$ cat config.mk
export PLATFORM = ihp-sg13g2
export DESIGN_NAME = alu_arbiter
export DESIGN_NICKNAME = d
export VERILOG_FILES = /design/src/rtl/alu_arbiter.sv
export SDC_FILE = /design/constraint.sdc
export NUM_CORES = 1
export LEC_CHECK = 0
export BUFFER_PORTS_ARGS = -buffer_cell sg13g2_buf_2
export CORE_MARGIN = 20
export CORE_UTILIZATION = 48
export CTS_CLUSTER_DIAMETER = 40
export DETAILED_ROUTE_END_ITERATION = 8
export MAX_ROUTING_LAYER = Metal4
export PLACE_DENSITY = 0.92
export SLEW_MARGIN = 20
export SYNTH_ARGS = -nofsm -noshare
export SYNTH_HDL_FRONTEND = slang
export SYNTH_SLANG_ARGS = --single-unit
$ cat constraint.sdc
create_clock -name clk -period 4.1 [get_ports clk]
set_input_delay 0.82 -clock clk [delete_from_list [all_inputs] [get_ports clk]]
set_output_delay 0.82 -clock clk [all_outputs]
set_load 0.1 [all_outputs]
$ cat src/rtl/alu_arbiter.sv
// Round-robin arbiter sharing one combinational ALU between two requesters.
// It registers the winning operands, captures the ALU result, and returns a tagged response.
module alu_arbiter #(
  parameter int WIDTH = 32,
  parameter int CNT_W = 16
) (
  input  logic             clk,
  input  logic             reset,
  input  logic             req0_valid,
  output logic             req0_ready,
  input  logic [WIDTH-1:0] req0_a,
  input  logic [WIDTH-1:0] req0_b,
  input  logic [2:0]       req0_op,
  input  logic             req1_valid,
  output logic             req1_ready,
  input  logic [WIDTH-1:0] req1_a,
  input  logic [WIDTH-1:0] req1_b,
  input  logic [2:0]       req1_op,
  output logic [WIDTH-1:0] alu_a,
  output logic [WIDTH-1:0] alu_b,
  output logic [2:0]       alu_op,
  input  logic [WIDTH-1:0] alu_result,
  input  logic             alu_zero,
  output logic             resp_valid,
  output logic             resp_id,
  output logic [WIDTH-1:0] resp_result,
  output logic             resp_zero,
  output logic             resp_err,
  output logic [CNT_W-1:0] op_count
);

  // state | meaning
  // IDLE  | arbitrate; accept at most one request per cycle
  // EXEC  | ALU inputs registered, result settles; capture at end of cycle
  // RESP  | resp_valid strobe for the captured result or illegal-op error
  localparam logic [1:0] ST_IDLE = 2'd0;
  localparam logic [1:0] ST_EXEC = 2'd1;
  localparam logic [1:0] ST_RESP = 2'd2;

  logic [1:0]       state_q, state_d;
  logic             last_grant_q, last_grant_d;
  logic [WIDTH-1:0] alu_a_q, alu_a_d;
  logic [WIDTH-1:0] alu_b_q, alu_b_d;
  logic [2:0]       alu_op_q, alu_op_d;
  logic             resp_id_q, resp_id_d;
  logic [WIDTH-1:0] resp_result_q, resp_result_d;
  logic             resp_zero_q, resp_zero_d;
  logic             resp_err_q, resp_err_d;
  logic [CNT_W-1:0] op_count_q, op_count_d;

  logic             grant_any;
  logic             grant_id;
  logic             accept;
  logic [WIDTH-1:0] win_a;
  logic [WIDTH-1:0] win_b;
  logic [2:0]       win_op;
  logic             win_legal;

  function automatic logic op_is_legal(input logic [2:0] op);
    case (op)
      3'b000, 3'b001, 3'b010, 3'b110, 3'b111: op_is_legal = 1'b1;
      default:                                op_is_legal = 1'b0;
    endcase
  endfunction

  // On a tie the requester that did not win last time gets the grant.
  always_comb begin
    grant_any = req0_valid | req1_valid;
    if (req0_valid && req1_valid) begin
      grant_id = ~last_grant_q;
    end else begin
      grant_id = req1_valid;
    end
    accept     = (state_q == ST_IDLE) && grant_any;
    req0_ready = accept && !grant_id;
    req1_ready = accept && grant_id;
    win_a      = grant_id ? req1_a  : req0_a;
    win_b      = grant_id ? req1_b  : req0_b;
    win_op     = grant_id ? req1_op : req0_op;
    win_legal  = op_is_legal(win_op);
  end

  always_comb begin
    state_d       = state_q;
    last_grant_d  = last_grant_q;
    alu_a_d       = alu_a_q;
    alu_b_d       = alu_b_q;
    alu_op_d      = alu_op_q;
    resp_id_d     = resp_id_q;
    resp_result_d = resp_result_q;
    resp_zero_d   = resp_zero_q;
    resp_err_d    = resp_err_q;
    op_count_d    = op_count_q;
    case (state_q)
      ST_IDLE: begin
        if (accept) begin
          last_grant_d = grant_id;
          resp_id_d    = grant_id;
          if (win_legal) begin
            alu_a_d  = win_a;
            alu_b_d  = win_b;
            alu_op_d = win_op;
            state_d  = ST_EXEC;
          end else begin
            // Illegal ops bypass the ALU and leave its input registers alone.
            resp_result_d = '0;
            resp_zero_d   = 1'b0;
            resp_err_d    = 1'b1;
            state_d       = ST_RESP;
          end
        end
      end
      ST_EXEC: begin
        resp_result_d = alu_result;
        resp_zero_d   = alu_zero;
        resp_err_d    = 1'b0;
        op_count_d    = op_count_q + CNT_W'(1);
        state_d       = ST_RESP;
      end
      ST_RESP: begin
        state_d = ST_IDLE;
      end
      default: begin
        state_d = ST_IDLE;
      end
    endcase
  end

  always_ff @(posedge clk or posedge reset) begin
    if (reset) begin
      state_q       <= ST_IDLE;
      last_grant_q  <= 1'b1;
      alu_a_q       <= '0;
      alu_b_q       <= '0;
      alu_op_q      <= 3'b000;
      resp_id_q     <= 1'b0;
      resp_result_q <= '0;
      resp_zero_q   <= 1'b0;
      resp_err_q    <= 1'b0;
      op_count_q    <= '0;
    end else begin
      state_q       <= state_d;
      last_grant_q  <= last_grant_d;
      alu_a_q       <= alu_a_d;
      alu_b_q       <= alu_b_d;
      alu_op_q      <= alu_op_d;
      resp_id_q     <= resp_id_d;
      resp_result_q <= resp_result_d;
      resp_zero_q   <= resp_zero_d;
      resp_err_q    <= resp_err_d;
      op_count_q    <= op_count_d;
    end
  end

  assign alu_a       = alu_a_q;
  assign alu_b       = alu_b_q;
  assign alu_op      = alu_op_q;
  assign resp_valid  = (state_q == ST_RESP);
  assign resp_id     = resp_id_q;
  assign resp_result = resp_result_q;
  assign resp_zero   = resp_zero_q;
  assign resp_err    = resp_err_q;
  assign op_count    = op_count_q;

endmodule

==> out/qor.csv, run 1 <==
metric;value;unit
Post-DRT Antenna Nets;0;
Lkg Pwr;509.5;nW
Clock Skew;0.005144;ns
detailed-route wire length per cell;32.56;µm
post-CTS setup buffer count;0;
WS Path Type;in -> out;
Critical Path Most Common Cell;buf_2;
Worst path max stage delay;0.26;ns
Total Power;7.209;mW
CP Capture Type;output pin;
post-synthesis sequential area ratio;57.92;%
post_cts resized;0;
post-layout min period;2.474;ns
DIE WIDTH;186.0;µm
final setup margin;1.626;ns
post-synth net total;621;
# H-tree levels;5;
failing checks;fanout limit;
Core Area;20340;µm²
GP Congestion;0.7513;
Logic pwr share;42.5;%
area of the mapped netlist;10240;µm²
Max Root-Sink Buffers;3;
DR pass1 iterations;4;
Max Cap Viol;0;
Vias per Instance;5.828;
worst slack at placement;1.493;ns
Switch Pwr;2.981;mW
CP delay by family, top;buffers and inverters;
Clock Sinks;121;
Worst EP required;3.28;ns
Syn Inst Count;450;
CP cell instances;buf_2, nand2b_2, nand2_1, buf_1, nor2_1, buf_2;
max-fanout violation count;1;
final hold vios;0;
Synth top area share;57.92;%
Setup TNS Final;0;ns
clock latency on the worst-skew pair;0.36;ns
largest net degree at the start of global routing;17;
Overflow after GRT;0;
Global Route Usage Sum;14.05;%
Tightest Hold Check Type;reg -> reg;
initial antenna violation count;0;
WP buf/inv;3;
Setup Viol. Count Final;0;
total of warnings raised by yosys;1;
Slew headroom;75.35;%
Vias;4791;
worst IR drop on VDD;4.180;mV
Initial Util;50.32;%
vias in the first global route;5141;
Slew Limit Fails;0;
slowest CP cell;buf_2;
PortBufs;291;
post-synth top area cell;dfrbpq_1;
Worst Setup Start Kind;primary input;
clk slew on worst S/H paths;0.02;ns
FF+latch count, synth;121;
outcome;complete, but fails checks;
post-synthesis cell type count;28;
top post-synthesis cells by area;dfrbpq_1 58%, mux2_1 24%, nand2_1 5.1%;
drt total wl;26760;µm
starting DRC count in detailed routing;269;
Power Internal;4.228;mW
CTS root buffer;buf_8;
n_diodes;0;
worst-margin pin slew;0.6181;ns
IO Count;292;
first-pass GRT wire length;38960;µm
die height;186.0;µm
tapcell count;0;
CTS tree;built;
synth-to-layout area growth;41.04;%
Inserted Clock Buffers;49;
sw frac;41.35;%
total die area;34610;µm²
share of post-route cells with drive strength above 1;41.61;%
Arrival @ worst endpoint;1.65;ns
maximum fanout along the worst path;8;
detailed placement HPWL;21890;µm
Fillers;834;
Peak Freq;404.3;MHz
hold buffer count at cts;0;
# DRC;0;
Clock Power Share;22.3;%
nets;988;
share of power burned in registers;35.1;%
Mean Syn Cell Area;22.74;µm²
total power per unit cell area;499.4;nW/µm²
RSZ-0062 raised after global routing;no;
period utilization;60.33;%
Rows;37;
-- registers in the layout, summed over array words and instances (netlist names) --
name	count
last_grant_q	1
resp_result	32
alu_b	32
op_count	16
resp_err	1
alu_a	32
alu_op	3
resp_zero	1
resp_id	1
state_q	2
-- worst register-to-register path: cells and delay by family (launching register included) --
kind,cells,stage delay (ns)
multiplexers,1,0.21
AND/OR/NAND/NOR,1,0.10
buffers and inverters,3,0.70
AO/OA/AOI/OAI,2,0.54
flip-flops,1,0.18
-- final timing paths --
check / startpoint / endpoint / slack, ns / depth (start not counted)
max reg2reg: last_grant_q / alu_b[12] / 2.25 / 7
max: req0_valid / req1_ready / 1.63 / 6
max in group asynchronous: reset / alu_b[21] / 2.33 / 6
min: op_count[14] / op_count[14] / 0.30 / 1
min in group asynchronous: reset / op_count[11] / 0.82 / 2
min reg2reg: op_count[14] / op_count[14] / 0.30 / 1
-- Yosys cell counts --
| master | count |
|---|---|
| nand2_1 | 72 |
| nand2b_2 | 1 |
| nor2b_1 | 4 |
| nor3_1 | 3 |
| nor4_2 | 1 |
| buf_16 | 3 |
| buf_4 | 5 |
| mux2_1 | 134 |
| a221oi_1 | 1 |
| inv_1 | 4 |
| buf_2 | 7 |
| nor4_1 | 2 |
| nand2b_1 | 2 |
| nor2_1 | 3 |
| or3_1 | 1 |
| a21o_1 | 2 |
| o21ai_1 | 34 |
| nand3b_1 | 1 |
| and2_1 | 4 |
| xor2_1 | 2 |
| a21oi_1 | 1 |
| nand4_1 | 4 |
| dfrbpq_1 | 121 |
| xnor2_1 | 14 |
| or2_1 | 2 |
| and4_1 | 2 |
| buf_1 | 14 |
| nand3_1 | 6 |
-- final cells by class --
cell class / count / area (µm²) / share of cell area (%)
flip-flops and latches: 121 / 5928 / 41.06
multi-input cells: 296 / 3912 / 27.10
repair buffers: 345 / 3032 / 21.00
clock buffers: 49 / 1504 / 10.42
clock inverters: 7 / 38.10 / 0.2640
inverters: 4 / 21.77 / 0.1508
-- through the flow --
step	instance area [µm²]	std cells	utilization, %	hold WS (ns)
floorplan	10240	450	-	0.2678
global placement	12890	766	63.38	0.2719
detailed placement	12890	766	63.38	0.2867
CTS	14440	822	70.97	0.2940
global route	14440	822	70.97	0.3081
finish	14440	822	70.97	0.2953
-- logic make-up after synthesis --
group	Yosys count	share of synthesized area, %
flip-flops	121	57.92
XOR/XNOR	16	2.269
buffers and inverters	33	3.865
AND/OR/NAND/NOR	108	8.704
multiplexers	134	23.75
AO/OA/AOI/OAI	38	3.492
-- power groups by stage --
stage | sequential, mW | clock, mW | combinational [mW]
2_1_floorplan | 4.28 | 0 | 0.695
3_5_place_dp | 2.54 | 0 | 3.07
6_report | 2.53 | 1.61 | 3.07
3_3_place_gp | 2.53 | 0 | 3.03
5_1_grt | 2.57 | 1.68 | 3.18
4_1_cts | 2.54 | 1.62 | 3.08
-- metal layers --
| metal | track usage (%) | vias up | wire length [µm] |
|---|---|---|---|
| Metal5 | - | - | 0 |
| Metal4 | 0.8904 | 0 | 1351 |
| Metal3 | 14.07 | 158 | 10430 |
| Metal2 | 27.20 | 2229 | 14980 |
| Metal1 | - | 2404 | - |
-- layout by cell type, fill, tap and decap left out, types with 3 or more instances in the layout --
cell type / Yosys / final
nor3_1: 3 / 3
xnor2_1: 14 / 14
buf_16: 3 / 16
nand3_1: 6 / 6
buf_1: 14 / 54
inv_1: 4 / 11
nand2_1: 72 / 72
nor2_1: 3 / 3
and2_1: 4 / 4
nand4_1: 4 / 4
nor2b_1: 4 / 4
dfrbpq_1: 121 / 121
buf_2: 7 / 291
o21ai_1: 34 / 34
buf_8: 0 / 33
mux2_1: 134 / 134
No activity file was read; power rests on OpenSTA's default activity.
==> inputs of run 2 (changes only) <==
Settings changed: ABC_AREA set to 1, CORE_UTILIZATION 48 to 45, PLACE_DENSITY 0.92 to 0.89.
Clock period 4.1 ns to 2.1 ns, I/O delays scaled along.
==> run 2 against run 1 <==
Against the previous run: the run still ends with fanout limit unresolved; highest routed layer unchanged; global-route usage shrank 0.51 points; area after synthesis grew 8.1%; clock power grew 96%; cell area grew 5.4%; routed wire length grew 7.8%; largest cell class unchanged; power grew 97%.
==> out/qor.csv, run 2 <==
metric;value;unit;change
top post-synthesis cells by area;dfrbpq_1 54%, nand2_1 15%, mux2_1 10%;;was dfrbpq_1 58%, mux2_1 24%, nand2_1 5.1%
top_reg_cell synth;dfrbpq_1;;unchanged
placed insts;950;;was 766
commonest non-fill, non-tap cell in the layout;buf_2;;unchanged
hold buffer count at cts;0;;unchanged
tapcell count;0;;unchanged
post-CTS setup buffer count;0;;unchanged
Clock Skew;0.01394;ns;was 0.005144 ns
starting DRC count in detailed routing;313;;was 269
DR pass1 iterations;4;;unchanged
Peak Freq;558.0;MHz;
Lkg Pwr;658.2;nW;was 509.5 nW
worst IR drop on VDD;13.38;mV;was 4.180 mV
synth-to-layout area growth;37.50;%;was 41.04%
Vias per Instance;5.614;;was 5.828
failing checks;fanout limit;;unchanged
outcome;complete, but fails checks;;unchanged
period utilization;85.34;%;
# H-tree levels;5;;unchanged
Power Internal;8.136;mW;was 4.228 mW
total of warnings raised by yosys;1;;unchanged
post-synthesis cell type count;24;;was 28
IO Count;292;;unchanged
Inserted Clock Buffers;49;;unchanged
clk slew on worst S/H paths;0.02;ns;about the same
Global Route Usage Sum;13.54;%;was 14.05%
Mean Syn Cell Area;17.73;µm²;was 22.74 µm²
Max Root-Sink Buffers;3;;unchanged
Syn Inst Count;624;;was 450
Core Area;23660;µm²;was 20,340 µm²
PortBufs;291;;unchanged
CTS tree;built;;unchanged
FF+latch count, synth;121;;unchanged
Worst Setup Start Kind;flip-flop;;was primary input
Slew headroom;83.50;%;was 75.35%
share of power burned in registers;34.8;%;was 35.1%
area of the mapped netlist;11070;µm²;was 10,240 µm²
sw frac;42.64;%;was 41.35%
Fillers;1136;;was 834
Arrival @ worst endpoint;1.37;ns;was 1.65 ns
initial antenna violation count;0;;unchanged
Clock Power Share;22.3;%;about the same
maximum fanout along the worst path;8;;unchanged
Vias;5648;;was 4,791
post-synth top area cell;dfrbpq_1;;unchanged
final hold vios;0;;unchanged
die height;196.8;µm;was 186.0 µm
Post-DRT Antenna Nets;0;;unchanged
most frequent cells in the layout;294 x buf_2, 233 x nand2_1, 121 x dfrbpq_1;;was 291 x buf_2, 134 x mux2_1, 121 x dfrbpq_1
Layout Cells excl Fill;1006;;was 822
GP Congestion;0.7602;;was 0.7513
post-layout min period;1.792;ns;
Overflow after GRT;0;;unchanged
Initial Util;46.77;%;was 50.32%
Logic pwr share;42.9;%;was 42.5%
n_diodes;0;;unchanged
Switch Pwr;6.049;mW;was 2.981 mW
Slew Limit Fails;0;;unchanged
detailed placement HPWL;23350;µm;was 21,890 µm
total power per unit cell area;932.3;nW/µm²;was 499.4 nW/µm²
total die area;38740;µm²;was 34,610 µm²
WS Path Type;reg -> out;;was in -> out
post_cts resized;0;;unchanged
post-synth net total;795;;was 621
CTS root buffer;buf_8;;unchanged
post-synthesis sequential area ratio;53.57;%;was 57.92%
Commonest cells post-synth;233 x nand2_1, 121 x dfrbpq_1, 68 x nand4_1;;was 134 x mux2_1, 121 x dfrbpq_1, 72 x nand2_1
Clock Sinks;121;;unchanged
Rows;40;;was 37
Tightest Hold Check Type;in -> reg;;was reg -> reg
worst-margin pin slew;0.4136;ns;was 0.6181 ns
Setup TNS Final;0;ns;unchanged
share of post-route cells with drive strength above 1;37.18;%;was 41.61%
Max Cap Viol;0;;unchanged
largest net degree at the start of global routing;17;;unchanged
count leader, synth;nand2_1;;was mux2_1
# DRC;0;;unchanged
first-pass GRT wire length;42440;µm;was 38,960 µm
drt total wl;28840;µm;was 26,760 µm
max-fanout violation count;1;;unchanged
nets;1172;;was 988
clock latency on the worst-skew pair;0.37;ns;was 0.36 ns
CP Capture Type;output pin;;unchanged
vias in the first global route;5827;;was 5,141
Synth top area share;53.57;%;was 57.92%
Worst EP required;1.68;ns;was 3.28 ns
DIE WIDTH;196.8;µm;was 186.0 µm
RSZ-0062 raised after global routing;no;;unchanged
Setup Viol. Count Final;0;;unchanged
detailed-route wire length per cell;28.67;µm;was 32.56 µm
==> run 2: cell count changes after synthesis, sizes merged, moves of 4 or more <==
cell and change:
buf +19, nand2 +185, mux2 -70, inv +11, xnor2 -6, a21oi +4, nand4 +64, and2 -4
nor2 +11, o21ai -34
==> run 2: final timing paths <==
path / start / to / slack, ns / cells after the start
max: last_grant_q / req1_ready / 0.31 / 6
min: alu_result[14] / resp_result[14] / 0.22 / 3
max reg2reg: last_grant_q / alu_a[2] / 0.43 / 12
min reg2reg: resp_result[17] / resp_result[17] / 0.28 / 2
max in group asynchronous: reset / resp_result[3] / 1.24 / 5
min in group asynchronous: reset / resp_result[5] / 0.47 / 3
==> run 2: power groups by stage <==
stage / clock network (mW) / registers [mW] / logic [mW]
floorplan: 0 / 8.24 / 1.61
global placement: 0 / 4.93 / 6.04
detailed placement: 0 / 4.96 / 6.10
CTS: 3.19 / 4.95 / 6.11
global route: 3.31 / 5.02 / 6.38
finish: 3.16 / 4.94 / 6.08
==> run 2: stage by stage <==
step                      cell area, µm²  power, mW  hold slack [ns]  setup WS, ns  util, %
after floorplan                    11070      9.848           0.3021        0.1877        -
after global placement             13670      10.96           0.2677        0.3227    57.79
after detailed placement           13670      11.06           0.2683        0.2203    57.79
after CTS                          15220      14.25           0.2049        0.2952    64.31
after global routing               15220      14.71           0.1963        0.2077    64.31
final                              15220      14.19           0.2224        0.3079    64.31
==> run 2: final cells by class <==
type                            count  area [µm²]  share of cell area, %
Clock inverter                      7       38.10                 0.2504
Multi-Input combinational cell    440        4382                  28.80
Inverter                           15       85.28                 0.5605
Sequential cell                   121        5928                  38.96
Timing Repair Buffer              374        3279                  21.55
Clock buffer                       49        1504                  9.886
==> run 2: kinds of logic after synthesis <==
| logic type | Yosys count | synth area share, % |
|---|---|---|
| AO/OA/AOI/OAI | 7 | 0.6886 |
| XOR/XNOR | 13 | 1.705 |
| buffers and inverters | 63 | 6.837 |
| flip-flops | 121 | 53.57 |
| multiplexers | 64 | 10.49 |
| AND/OR/NAND/NOR | 356 | 26.71 |
==> run 2: routing by layer <==
layer   wire length (µm)  part of all wire [%]  GRT usage (%)
Metal4               758                   2.6         0.1944
Metal2             15850                    55          25.36
Metal3             12230                    42          14.73
Metal5                 0                     0              -
==> run 2: worst max-delay path, stage by stage, from the launching register on <==
cell and delay (ns):
dfrbpq_1 0.18, inv_2 0.04, nand2_2 0.05, nand2_2 0.12, buf_1 0.21, nor2_1 0.15
buf_2 0.25
